### src/rtl/fifo_wr_arbiter.sv
// Round-robin arbiter sharing one FIFO write port between NUM_REQ requesters.
// A grant covers up to BURST_LEN accepted beats, or ends early on a last beat
// or when the granted requester drops valid. The write enable and data are
// registered. Acceptance is throttled so the FIFO can never be overfilled.
//
// state | meaning
// ------+---------------------------------------------------------------
// IDLE  | no grant held; pick the next valid requester after last_grant
// BUSY  | grant held; beats accepted whenever the FIFO is not stalled
module fifo_wr_arbiter #(
    parameter int NUM_REQ   = 4,
    parameter int WIDTH     = 8,
    parameter int BURST_LEN = 4
) (
    input  logic                     clk_i,
    input  logic                     rst_n_i,
    input  logic [NUM_REQ-1:0]       req_valid_i,
    input  logic [NUM_REQ*WIDTH-1:0] req_data_i,
    input  logic [NUM_REQ-1:0]       req_last_i,
    output logic [NUM_REQ-1:0]       req_ready_o,
    output logic [NUM_REQ-1:0]       grant_o,
    output logic                     busy_o,
    output logic                     wr_en_o,
    output logic [WIDTH-1:0]         wdata_o,
    input  logic                     full_i,
    input  logic                     afull_i,
    input  logic                     wr_error_i,
    output logic [7:0]               err_cnt_o
);

    localparam int IDX_W = (NUM_REQ > 1) ? $clog2(NUM_REQ) : 1;
    localparam int CNT_W = $clog2(BURST_LEN + 1);

    localparam logic [IDX_W-1:0] LAST_IDX  = IDX_W'(NUM_REQ - 1);
    localparam logic [CNT_W-1:0] BURST_MAX = CNT_W'(BURST_LEN);

    typedef enum logic {
        IDLE = 1'b0,
        BUSY = 1'b1
    } state_t;

    state_t           state;
    logic [CNT_W-1:0] beat_cnt;
    logic [IDX_W-1:0] last_grant;
    logic [IDX_W-1:0] grant_idx;

    logic             stall;
    logic             cur_valid;
    logic             cur_last;
    logic [WIDTH-1:0] cur_data;
    logic             accepted;
    logic [CNT_W-1:0] beat_cnt_nxt;
    logic             burst_done;
    logic             release_grant;

    logic             arb_found;
    logic [IDX_W-1:0] arb_idx;
    logic [IDX_W-1:0] arb_cand;

    // The registered write already in flight takes the single free slot
    // when afull is high, so that case must stall as well.
    assign stall = full_i | (wr_en_o & afull_i);

    assign cur_valid = req_valid_i[grant_idx];
    assign cur_last  = req_last_i[grant_idx];
    assign cur_data  = req_data_i[grant_idx*WIDTH +: WIDTH];

    assign req_ready_o = (busy_o && !stall) ? grant_o : '0;

    assign accepted      = busy_o & ~stall & cur_valid;
    assign beat_cnt_nxt  = beat_cnt + CNT_W'(1);
    assign burst_done    = (beat_cnt_nxt == BURST_MAX);
    assign release_grant = (accepted & (cur_last | burst_done)) | ~cur_valid;

    // Round-robin search starting one past the previous grant, with wrap.
    always_comb begin
        arb_found = 1'b0;
        arb_idx   = '0;
        arb_cand  = last_grant;
        for (int i = 0; i < NUM_REQ; i++) begin
            arb_cand = (arb_cand == LAST_IDX) ? '0 : arb_cand + IDX_W'(1);
            if (!arb_found && req_valid_i[arb_cand]) begin
                arb_found = 1'b1;
                arb_idx   = arb_cand;
            end
        end
    end

    // Grant FSM: arbitration in IDLE, burst tracking and release in BUSY.
    always_ff @(posedge clk_i or negedge rst_n_i) begin
        if (!rst_n_i) begin
            state      <= IDLE;
            busy_o     <= 1'b0;
            grant_o    <= '0;
            grant_idx  <= '0;
            beat_cnt   <= '0;
            last_grant <= LAST_IDX;
        end else begin
            case (state)
                IDLE: begin
                    if (arb_found) begin
                        state     <= BUSY;
                        busy_o    <= 1'b1;
                        grant_o   <= NUM_REQ'(1) << arb_idx;
                        grant_idx <= arb_idx;
                        beat_cnt  <= '0;
                    end
                end
                BUSY: begin
                    if (release_grant) begin
                        state      <= IDLE;
                        busy_o     <= 1'b0;
                        grant_o    <= '0;
                        beat_cnt   <= '0;
                        last_grant <= grant_idx;
                    end else if (accepted) begin
                        beat_cnt <= beat_cnt_nxt;
                    end
                end
            endcase
        end
    end

    // Registered FIFO write: one cycle after the beat is accepted.
    always_ff @(posedge clk_i or negedge rst_n_i) begin
        if (!rst_n_i) begin
            wr_en_o <= 1'b0;
            wdata_o <= '0;
        end else begin
            wr_en_o <= accepted;
            wdata_o <= accepted ? cur_data : '0;
        end
    end

    // Saturating count of FIFO write-error cycles; nonzero means a bug.
    always_ff @(posedge clk_i or negedge rst_n_i) begin
        if (!rst_n_i) begin
            err_cnt_o <= '0;
        end else if (wr_error_i && (err_cnt_o != 8'hFF)) begin
            err_cnt_o <= err_cnt_o + 8'd1;
        end
    end

endmodule

### config.mk
export PLATFORM = ihp-sg13g2
export DESIGN_NAME = fifo_wr_arbiter
export DESIGN_NICKNAME = d
export VERILOG_FILES = /design/src/rtl/fifo_wr_arbiter.sv
export SDC_FILE = /design/constraint.sdc
export NUM_CORES = 1
export LEC_CHECK = 0
export ABC_AREA = 1
export BUFFER_PORTS_ARGS = -buffer_cell sg13g2_buf_1
export CORE_ASPECT_RATIO = 1.5
export CORE_MARGIN = 30
export CORE_UTILIZATION = 35
export DETAILED_ROUTE_END_ITERATION = 10
export SYNTH_ARGS = -nofsm -noshare
export SYNTH_HDL_FRONTEND = slang
export SYNTH_SLANG_ARGS = --single-unit
### constraint.sdc
create_clock -name clk_i -period 1 [get_ports clk_i]
set_input_delay 0.1 -clock clk_i [delete_from_list [all_inputs] [get_ports clk_i]]
set_output_delay 0.1 -clock clk_i [all_outputs]
set_load 0.01 [all_outputs]
==> results of run 1 <==
## metrics by stage
| stage | setup WS [ns] | hold WS (ns) | setup TNS, ns |
|---|---|---|---|
| floorplan | -0.00677 | 0.197 | -0.00677 |
| global placement | -0.166 | 0.284 | -1.27 |
| detailed placement | -0.173 | 0.289 | -1.58 |
| CTS | -0.0707 | 0.0898 | -0.450 |
| global route | -0.202 | 0.0896 | -1.83 |
| finish | -0.116 | 0.0943 | -0.749 |
## final timing paths
kind,slack (ns),endpoint,startpoint,depth (start not counted)
setup reg to reg,-0.12,grant_o[3]$_DFFE_PN0P_,last_grant[0]$_DFFE_PN1P_,10
min in group asynchronous,0.29,beat_cnt[2]$_DFFE_PN0P_,rst_n_i,2
hold reg to reg,0.29,err_cnt_o[5]$_DFFE_PN0P_,err_cnt_o[5]$_DFFE_PN0P_,1
setup / recovery,-0.12,grant_o[3]$_DFFE_PN0P_,last_grant[0]$_DFFE_PN1P_,10
max in group asynchronous,0.56,last_grant[1]$_DFFE_PN1P_,rst_n_i,2
hold / removal,0.09,wdata_o[6]$_DFF_PN0_,req_data_i[30],3
## per-layer routing
layer   GRT usage  wire length (µm)
Metal2      0.136              5350
Metal5          0                 0
Metal3     0.0593              3050
Metal4          0                68
## area by class of cell
class,instances,area (µm²),share of cell area
inverter,26,167,0.0368
clock inverter,2,10.9,0.00240
timing repair buffer,133,1030,0.226
clock buffer,14,167,0.0368
multi-input combinational,175,1690,0.373
sequential,30,1480,0.325
## timing repair
action / in CTS / in global routing
resized for setup: 22 / 31
setup buffers: 7 / 12
pin swaps: 10 / 25
endpoints found under the setup margin: 23 / 31
## flip-flops by register name (all words and copies together), names as in the netlist
| register | flops |
|---|---|
| last_grant | 2 |
| state | 1 |
| wr_en_o | 1 |
| beat_cnt | 3 |
| wdata_o | 8 |
| busy_o | 1 |
| grant_idx | 2 |
| err_cnt_o | 8 |
| grant_o | 4 |
## critical path: stages (launching register included)
cell,delay (ns)
dfrbpq_2,0.25
buf_1,0.10
nand2_2,0.06
a21oi_2,0.08
buf_1,0.09
o21ai_1,0.06
nand3_1,0.06
buf_4,0.10
buf_1,0.06
nand3_1,0.08
nand2_1,0.04
## power breakdown
part,switching (mW),internal (mW)
clock,0.305,0.391
sequential,0.208,2.24
combinational,1.56,1.25
## layout by cell type (no fill, tap or decap)
cell      netlist  routed
buf_2           0       7
nand3b_1        1       1
dfrbpq_2        0       4
and2_1          2       2
nor2_2          3      11
a21oi_1        25      20
nand2b_1       17      17
or2_1           1       1
a21oi_2         0       5
inv_2           1       2
inv_4           3       4
nor2b_1         9       8
xnor2_1         5       5
nor3_1          1       1
buf_4           2      11
buf_8           2       2
buf_1           3     127
xor2_1          3       3
nand2_1        49      28
nand3_1        21      21
inv_1          22      22
nor2b_2         0       1
nor2_1         10       2
dfrbpq_1       30      26
o21ai_1        15      15
a21o_1          1       1
nand2_2        12      33
## logic make-up after synthesis
family / Yosys count / synth area share
flops: 30 / 0.447
xor+xnor: 8 / 0.0353
buf+inv: 33 / 0.0784
compound gates: 41 / 0.114
simple gates: 126 / 0.325
==> run summary, run 1 <==
status -> complete, but fails checks
violated checks -> setup timing
via count of the first global-routing pass -> 1831
fin. max-slew vios -> 0
final weighted congestion in routability-driven placement -> 0.555
setup repair after global routing missed its margin -> true
most frequent cell after synthesis -> nand2_1
post-synth top area share -> 0.447
Leakage Power -> 306 nW
Num Clock Sinks -> 30
most area-consuming cells after synthesis -> dfrbpq_1, nand2_1, a21oi_1, nand3_1, nand2b_1
Pwr Total -> 5.95 mW
number of buffers on the longest clock path -> 2
nets@finish -> 420
pin count of the biggest net entering global routing -> 9
max-cap check violation count -> 0
I/O pin count -> 71
global-route wire length before repair -> 12.4 mm
hold buffer count at CTS -> 0
source-to-sink clock delay at the later pin of the worst-skew pair -> 0.22 ns
most common library cells after synthesis -> nand2_1, dfrbpq_1, a21oi_1
ratio of cells with drive above 1 in the final layout -> 0.211
signed area change from the synthesized netlist to the final layout -> 38.2%
well tap count -> 0
total wirelength of the detailed-routed design -> 8.47 mm
final hold violations -> 0
count of input and output buffers -> 70
starting density of the core -> 0.356
horizontal die dimension -> 139 µm
clock slew at reported path FFs -> 0.04 ns
Cell variety after synth -> 23
number of max-fanout violations in the final report -> 0
relative slew slack -> 0.906
vias post-DR -> 1844
Required @ worst endpoint -> 1.10 ns
Worst VDD drop -> 9620 µV
Yosys top cell by area -> dfrbpq_1
type of element launching the critical path -> register
Chip Height -> 179 µm
placed cells -> 347
Highest Clock Rate -> 0.896 GHz
dpl hpwl -> 6.92 mm
synth warn -> 1
CTS tree -> built
full die area -> 0.0249 mm²
final clock period utilization by the worst path -> 1.12
crit path max fanout -> 8
Core Box Area -> 0.00922 mm²
Via density -> 4.85
number of antenna violations at the first check in global routing -> 0
Finished Core Util -> 0.492
post-route worst setup slack -> -0.116 ns
clock tree root buffer cell -> buf_4
power per cell area -> 1310 mW/mm²
instance area at placement -> 0.00404 mm²
antenna violation net count after detailed routing -> 0
type of the setup path with the least slack -> register to register
final critical path time including I/O delays and setup -> 1.12 ns
endpoint class of the critical path -> register
number of DRC markers in iteration 0 -> 63
filler cell count in the final layout -> 606
gate count after technology mapping -> 238
number of synthesized register bits -> 30
Fin Clk Skew -> 0.00790 ns
critical path data arrival time -> 1.22 ns
total of endpoints with negative setup slack in the final report -> 12
Post-Syn Area per Cell -> 13.8 µm²
FP Rows -> 31
path type of the worst min-delay path -> input port to register
post-DR wirelength/cell -> 22.3 µm
final global-route overflow total -> 0
sequential cell area fraction in the yosys report -> 0.447
top flip-flop cell by instance count after synthesis -> dfrbpq_1
combined global-route utilization of all metal layers -> 0.0462
netlist area before placement -> 0.00329 mm²
net count of the mapped netlist -> 283
diodes inserted -> 0
Residual DRC -> 0
total non-filler cell area in the finished layout -> 0.00454 mm²
htree depth -> 3
number of standard cells in the layout, taps in and fillers out -> 380
first-pass iteration count of the detailed router -> 4
CTS Buf Count -> 9
slew of the pin with the lowest slew margin -> 0.234 ns
Power figures use the tool's default switching activity.
==> inputs of run 2 (changes only) <==
--- a/config.mk
+++ b/config.mk
@@ -10,7 +10,9 @@
 export CORE_ASPECT_RATIO = 1.5
 export CORE_MARGIN = 30
 export CORE_UTILIZATION = 35
+export CTS_BUF_LIST = sg13g2_buf_4
 export DETAILED_ROUTE_END_ITERATION = 10
+export SLEW_MARGIN = 0
 export SYNTH_ARGS = -nofsm -noshare
 export SYNTH_HDL_FRONTEND = slang
 export SYNTH_SLANG_ARGS = --single-unit
==> run 2 against run 1 <==
The flow still finishes with violations (setup timing). Clock skew barely moved. Power fell by 0.60%. Via count unchanged. Highest routed layer unchanged. Core utilization fell by 0.098 points. Sequential power hardly changed. Critical path type unchanged. Clock power is 5.2% lower.
==> run summary, run 2 (same netlist as run 1, synthesis figures left out) <==
number of antenna violations at the first check in global routing -> 0 (unchanged)
crit path max fanout -> 8 (unchanged)
number of buffers on the longest clock path -> 2 (unchanged)
total wirelength of the detailed-routed design -> 8.48 mm (was 8.47 mm)
RR Startpoint -> last_grant[0]$_DFFE_PN1P_ (unchanged)
clock slew at reported path FFs -> 0.04 ns (about the same)
final hold violations -> 0 (unchanged)
slack of the worst reg-to-reg path -> -0.12 ns (about the same)
final weighted congestion in routability-driven placement -> 0.555 (unchanged)
max-cap check violation count -> 0 (unchanged)
reg-to-reg critical path endpoint -> grant_o[3]$_DFFE_PN0P_ (unchanged)
I/O pin count -> 71 (unchanged)
slew of the pin with the lowest slew margin -> 0.234 ns (about the same)
critical path data arrival time -> 1.22 ns (about the same)
clock tree root buffer cell -> buf_4 (unchanged)
FP Rows -> 31 (unchanged)
CTS tree -> built (unchanged)
count of input and output buffers -> 70 (unchanged)
Chip Height -> 179 µm (unchanged)
fin. max-slew vios -> 0 (unchanged)
full die area -> 0.0249 mm² (unchanged)
combined global-route utilization of all metal layers -> 0.0462 (unchanged)
signed area change from the synthesized netlist to the final layout -> 37.9% (was 38.2%)
vias post-DR -> 1844 (unchanged)
nets@finish -> 420 (unchanged)
diodes inserted -> 0 (unchanged)
Residual DRC -> 0 (unchanged)
first-pass iteration count of the detailed router -> 4 (unchanged)
violated checks -> setup timing (unchanged)
commonest non-fill, non-tap cell in the layout -> buf_1 (unchanged)
ratio of cells with drive above 1 in the final layout -> 0.211 (unchanged)
Required @ worst endpoint -> 1.10 ns (about the same)
source-to-sink clock delay at the later pin of the worst-skew pair -> 0.22 ns (about the same)
largest registers -> err_cnt_o (8), wdata_o (8), grant_o (4) (unchanged)
total of endpoints with negative setup slack in the final report -> 12 (unchanged)
final global-route overflow total -> 0 (unchanged)
final clock period utilization by the worst path -> 1.12 (about the same)
htree depth -> 3 (unchanged)
power per cell area -> 1310 mW/mm² (about the same)
startpoint of the worst hold path -> req_data_i[30] (unchanged)
well tap count -> 0 (unchanged)
Highest Clock Rate -> 0.897 GHz (was 0.896 GHz)
top library cells by usage in the layout, fill and taps aside -> buf_1, nand2_2, nand2_1 (unchanged)
horizontal die dimension -> 139 µm (unchanged)
dpl hpwl -> 6.92 mm (unchanged)
Via density -> 4.85 (unchanged)
global-route wire length before repair -> 12.4 mm (about the same)
type of element launching the critical path -> register (unchanged)
Pwr Total -> 5.92 mW (was 5.95 mW)
post-route worst setup slack -> -0.115 ns (was -0.116 ns)
hold depth -> 3 (unchanged)
number of DRC markers in iteration 0 -> 65 (was 63)
filler cell count in the final layout -> 607 (was 606)
antenna violation net count after detailed routing -> 0 (unchanged)
via count of the first global-routing pass -> 1832 (was 1831)
starting density of the core -> 0.356 (unchanged)
Core Box Area -> 0.00922 mm² (unchanged)
number of max-fanout violations in the final report -> 0 (unchanged)
endpoint class of the critical path -> register (unchanged)
status -> complete, but fails checks (unchanged)
Leakage Power -> 307 nW (was 306 nW)
post-DR wirelength/cell -> 22.3 µm (about the same)
type of the setup path with the least slack -> register to register (unchanged)
pin count of the biggest net entering global routing -> 9 (unchanged)
hold buffer count at CTS -> 0 (unchanged)
CTS Buf Count -> 9 (unchanged)
Worst VDD drop -> 9620 µV (about the same)
instance area at placement -> 0.00404 mm² (unchanged)
endpoint of the worst hold path -> wdata_o[6]$_DFF_PN0_ (unchanged)
setup repair after global routing missed its margin -> true (unchanged)
relative slew slack -> 0.906 (unchanged)
Fin Clk Skew -> 0.00789 ns (was 0.00790 ns)
depth of the worst register-to-register path -> 10 (unchanged)
beginning of the critical path -> last_grant[0]$_DFFE_PN1P_ (unchanged)
total non-filler cell area in the finished layout -> 0.00453 mm² (was 0.00454 mm²)
Num Clock Sinks -> 30 (unchanged)
path type of the worst min-delay path -> input port to register (unchanged)
final critical path time including I/O delays and setup -> 1.12 ns (about the same)
[run 2: critical path, cell delays in order, from the launching register on]
cell and delay (ns):
dfrbpq_2 0.25, buf_1 0.10, nand2_2 0.06, a21oi_2 0.08
buf_1 0.09, o21ai_1 0.06, nand3_1 0.06, buf_4 0.10
buf_1 0.06, nand3_1 0.08, nand2_1 0.04
[run 2: how the worst max path moves through the flow]
stage	end	slack (ns)	depth (start not counted)
after detailed placement	grant_o[1]$_DFFE_PN0P_	-0.17	8
after global placement	grant_o[1]$_DFFE_PN0P_	-0.17	8
after CTS	grant_o[1]$_DFFE_PN0P_	-0.07	10
after floorplan	grant_o[0]$_DFFE_PN0P_	-0.007	11
after global routing	grant_o[3]$_DFFE_PN0P_	-0.20	10
final	grant_o[3]$_DFFE_PN0P_	-0.12	10
[run 2: repair_timing]
action | in CTS | in global routing
setup endpoints to repair | 23 | 31
setup buffers | 7 | 12
pin swaps | 10 | 25
resized for setup | 22 | 31
[run 2: metrics by stage]
stage,hold slack [ns],TNS [ns],worst slack [ns],utilization,instances
floorplan,0.197,-0.00677,-0.00677,-,238
global placement,0.284,-1.27,-0.166,0.437,347
detailed placement,0.289,-1.58,-0.173,0.437,347
CTS,0.0892,-0.447,-0.0701,0.470,370
global route,0.0891,-1.83,-0.201,0.491,380
finish,0.0937,-0.748,-0.115,0.491,380
[run 2: area by class of cell]
class	count	area, µm²	area share
clock buffers	9	131	0.0288
repair buffers	133	1030	0.226
multi-input cells	175	1690	0.374
inverters	26	167	0.0368
clock inverters	7	38.1	0.00841
flip-flops and latches	30	1480	0.326
[run 2: layer usage]
layer	vias up	routed length, µm	track usage
Metal3	16	3060	0.0593
Metal4	0	68	0
Metal5	-	0	0
Metal2	762	5350	0.136
Metal1	1066	-	-
[run 2: where the power goes]
group          switching (mW)  total, mW  internal, mW
combinational            1.56       2.81          1.25
clock                   0.310      0.660         0.350
sequential              0.208       2.45          2.24
total                    2.07       5.92          3.84
==> inputs of run 3 (changes only) <==
--- a/config.mk
+++ b/config.mk
@@ -12,6 +12,7 @@
 export CORE_UTILIZATION = 35
 export CTS_BUF_LIST = sg13g2_buf_4
 export DETAILED_ROUTE_END_ITERATION = 10
+export SETUP_SLACK_MARGIN = 0.2
 export SLEW_MARGIN = 0
 export SYNTH_ARGS = -nofsm -noshare
 export SYNTH_HDL_FRONTEND = slang
==> run 3 against run 2 <==
The run still ends with setup timing unresolved. Sequential share of layout area decreased by 0.66 points. Sequential power about the same. Largest power group unchanged. Highest routed layer unchanged. Combinational power about the same. Clock-buffer cell count unchanged. Die area unchanged. Maximum frequency about the same. Critical path depth unchanged. Critical path type unchanged. Routed wire length decreased by 0.57%. Core utilization increased by 1.3 points. Worst hold slack improved by 0.021 ns. Critical endpoint is now grant_o[0]$_DFFE_PN0P_.
==> run summary, run 3 (same netlist as run 1, synthesis figures left out) <==
hold depth -> 3 (unchanged)
number of DRC markers in iteration 0 -> 95 (was 65)
relative slew slack -> 0.907 (was 0.906)
combined global-route utilization of all metal layers -> 0.0444 (was 0.0462)
endpoint of the worst hold path -> err_cnt_o[6]$_DFFE_PN0P_ (was wdata_o[6]$_DFF_PN0_)
Chip Height -> 179 µm (unchanged)
post-DR wirelength/cell -> 22.2 µm (was 22.3 µm)
largest registers -> err_cnt_o (8), wdata_o (8), grant_o (4) (unchanged)
crit-path most repeated cell -> nand2_2 (was buf_1)
crit path max fanout -> 7 (was 8)
status -> complete, but fails checks (unchanged)
dpl hpwl -> 6.92 mm (about the same)
violated checks -> setup timing (unchanged)
setup repair after global routing missed its margin -> true (unchanged)
endpoint class of the critical path -> register (unchanged)
critical path, cell by cell -> inv_4 -> nand2_2 -> nand3_1 -> nand3_1 -> nand2_2 -> nor2_2 -> nor2_2 -> nor2_2 -> nand2_2 -> nand2_2 (was buf_1 -> nand2_2 -> a21oi_2 -> buf_1 -> o21ai_1 -> nand3_1 -> buf_4 -> buf_1 -> nand3_1 -> nand2_1)
global-route wire length before repair -> 12.0 mm (was 12.4 mm)
commonest non-fill, non-tap cell in the layout -> buf_1 (unchanged)
Num Clock Sinks -> 30 (unchanged)
antenna violation net count after detailed routing -> 0 (unchanged)
slew of the pin with the lowest slew margin -> 0.234 ns (about the same)
post-route worst setup slack -> -0.115 ns (about the same)
critical path data arrival time -> 1.22 ns (about the same)
Core Box Area -> 0.00922 mm² (unchanged)
path type of the worst min-delay path -> input port to register (unchanged)
final clock period utilization by the worst path -> 1.11 (was 1.12)
nets@finish -> 420 (unchanged)
clock slew at reported path FFs -> 0.04 ns (about the same)
I/O pin count -> 71 (unchanged)
ratio of cells with drive above 1 in the final layout -> 0.268 (was 0.211)
type of element launching the critical path -> register (unchanged)
Required @ worst endpoint -> 1.10 ns (about the same)
type of the setup path with the least slack -> register to register (unchanged)
Metal3 wirelength from detailed routing -> 3.19 mm (was 3.06 mm)
Leakage Power -> 307 nW (about the same)
source-to-sink clock delay at the later pin of the worst-skew pair -> 0.22 ns (about the same)
count of input and output buffers -> 70 (unchanged)
filler cell count in the final layout -> 574 (was 607)
total Metal4 wirelength after detailed routing -> 198 µm (was 68 µm)
reg-to-reg critical path endpoint -> grant_o[0]$_DFFE_PN0P_ (was grant_o[3]$_DFFE_PN0P_)
final weighted congestion in routability-driven placement -> 0.552 (was 0.555)
starting density of the core -> 0.356 (unchanged)
CP Buf/Inv Count -> 1 (was 4)
final global-route overflow total -> 0 (unchanged)
DRT Metal2 WL -> 5.04 mm (was 5.35 mm)
top library cells by usage in the layout, fill and taps aside -> buf_1, nand2_1, nand2_2 (was buf_1, nand2_2, nand2_1)
number of buffers on the longest clock path -> 2 (unchanged)
CTS tree -> built (unchanged)
sum of negative setup slack -> -0.942 ns (was -0.748 ns)
Highest Clock Rate -> 0.897 GHz (about the same)
total wirelength of the detailed-routed design -> 8.43 mm (was 8.48 mm)
startpoint of the worst hold path -> wr_error_i (was req_data_i[30])
Pwr Total -> 5.92 mW (about the same)
max-cap check violation count -> 0 (unchanged)
CTS Buf Count -> 9 (unchanged)
diodes inserted -> 0 (unchanged)
FP Rows -> 31 (unchanged)
Residual DRC -> 0 (unchanged)
pin count of the biggest net entering global routing -> 9 (unchanged)
number of max-fanout violations in the final report -> 0 (unchanged)
depth of the worst register-to-register path -> 10 (unchanged)
final critical path time including I/O delays and setup -> 1.11 ns (was 1.12 ns)
vias post-DR -> 1872 (was 1844)
clock tree root buffer cell -> buf_4 (unchanged)
number of antenna violations at the first check in global routing -> 0 (unchanged)
RR Startpoint -> grant_idx[0]$_DFFE_PN0P_ (was last_grant[0]$_DFFE_PN1P_)
full die area -> 0.0249 mm² (unchanged)
fin. max-slew vios -> 0 (unchanged)
Critical Path Slowest Stage Cell -> dfrbpq_2 (unchanged)
htree depth -> 3 (unchanged)
power per cell area -> 1270 mW/mm² (was 1310 mW/mm²)
total of endpoints with negative setup slack in the final report -> 20 (was 12)
Critical Path Max Stage Delay -> 0.23 ns (was 0.25 ns)
slack of the worst reg-to-reg path -> -0.11 ns (was -0.12 ns)
Via density -> 4.93 (was 4.85)
horizontal die dimension -> 139 µm (unchanged)
well tap count -> 0 (unchanged)
Fin Clk Skew -> 0.00921 ns (was 0.00789 ns)
Worst VDD drop -> 20700 µV (was 9620 µV)
final hold violations -> 0 (unchanged)
via count of the first global-routing pass -> 1882 (was 1832)
signed area change from the synthesized netlist to the final layout -> 41.5% (was 37.9%)
first-pass iteration count of the detailed router -> 4 (unchanged)
family of cells with the greatest summed delay on the critical path -> simple AND/OR/NAND/NOR gates (was buffers and inverters)
==> run 3: power by group <==
group          switching, mW  total, mW  internal (mW)
clock                  0.299      0.649          0.350
sequential             0.210       2.47           2.26
combinational           1.57       2.80           1.23
total                   2.08       5.92           3.83
==> run 3: worst max path at each step <==
stage / startpoint / to / cells after the start
final: grant_idx[0]$_DFFE_PN0P_ / grant_o[0]$_DFFE_PN0P_ / 10
after global routing: grant_idx[0]$_DFFE_PN0P_ / grant_o[0]$_DFFE_PN0P_ / 10
after CTS: last_grant[0]$_DFFE_PN1P_ / grant_o[0]$_DFFE_PN0P_ / 10
after detailed placement: last_grant[0]$_DFFE_PN1P_ / grant_o[1]$_DFFE_PN0P_ / 9
after global placement: last_grant[0]$_DFFE_PN1P_ / grant_o[1]$_DFFE_PN0P_ / 8
after floorplan: grant_idx[0]$_DFFE_PN0P_ / grant_o[0]$_DFFE_PN0P_ / 11
==> run 3: per-layer routing <==
layer / up-vias / GRT usage / part of all wire
Metal1: 1063 / - / -
Metal2: 781 / 0.121 / 0.60
Metal4: 0 / 0 / 0.023
Metal3: 28 / 0.0640 / 0.38
Metal5: - / 0 / 0
==> run 3: worst reg2reg max path: cells and delay by family (launching register included) <==
| family | cells | stage delay [ns] |
|---|---|---|
| DFF | 1 | 0.23 |
| and+or+nand+nor | 9 | 0.73 |
| buffers and inverters | 1 | 0.05 |
==> run 3: stage by stage <==
| step | util | hold WS [ns] | cell area [µm²] | setup slack, ns | std cells |
|---|---|---|---|---|---|
| floorplan | - | 0.197 | 3380 | -0.00677 | 238 |
| global placement | 0.445 | 0.275 | 4110 | -0.115 | 341 |
| detailed placement | 0.445 | 0.275 | 4110 | -0.154 | 341 |
| CTS | 0.476 | 0.0817 | 4390 | -0.0674 | 367 |
| global route | 0.504 | 0.0984 | 4650 | -0.203 | 380 |
| finish | 0.504 | 0.115 | 4650 | -0.115 | 380 |
==> run 3: area by class of cell <==
cell class	instances	area (µm²)	share of cell area
Clock inverter	7	38.1	0.00820
Clock buffer	9	131	0.0281
Inverter	26	167	0.0359
Sequential cell	30	1480	0.319
Timing Repair Buffer	133	1080	0.231
Multi-Input combinational cell	175	1750	0.377
==> run 3: what timing repair did <==
| item | CTS | global route |
|---|---|---|
| pin swaps | 7 | 16 |
| gates resized for setup | 17 | 34 |
| setup buffers | 10 | 13 |
| hold buffers | 0 | 0 |
| endpoints found under the setup margin | 33 | 34 |
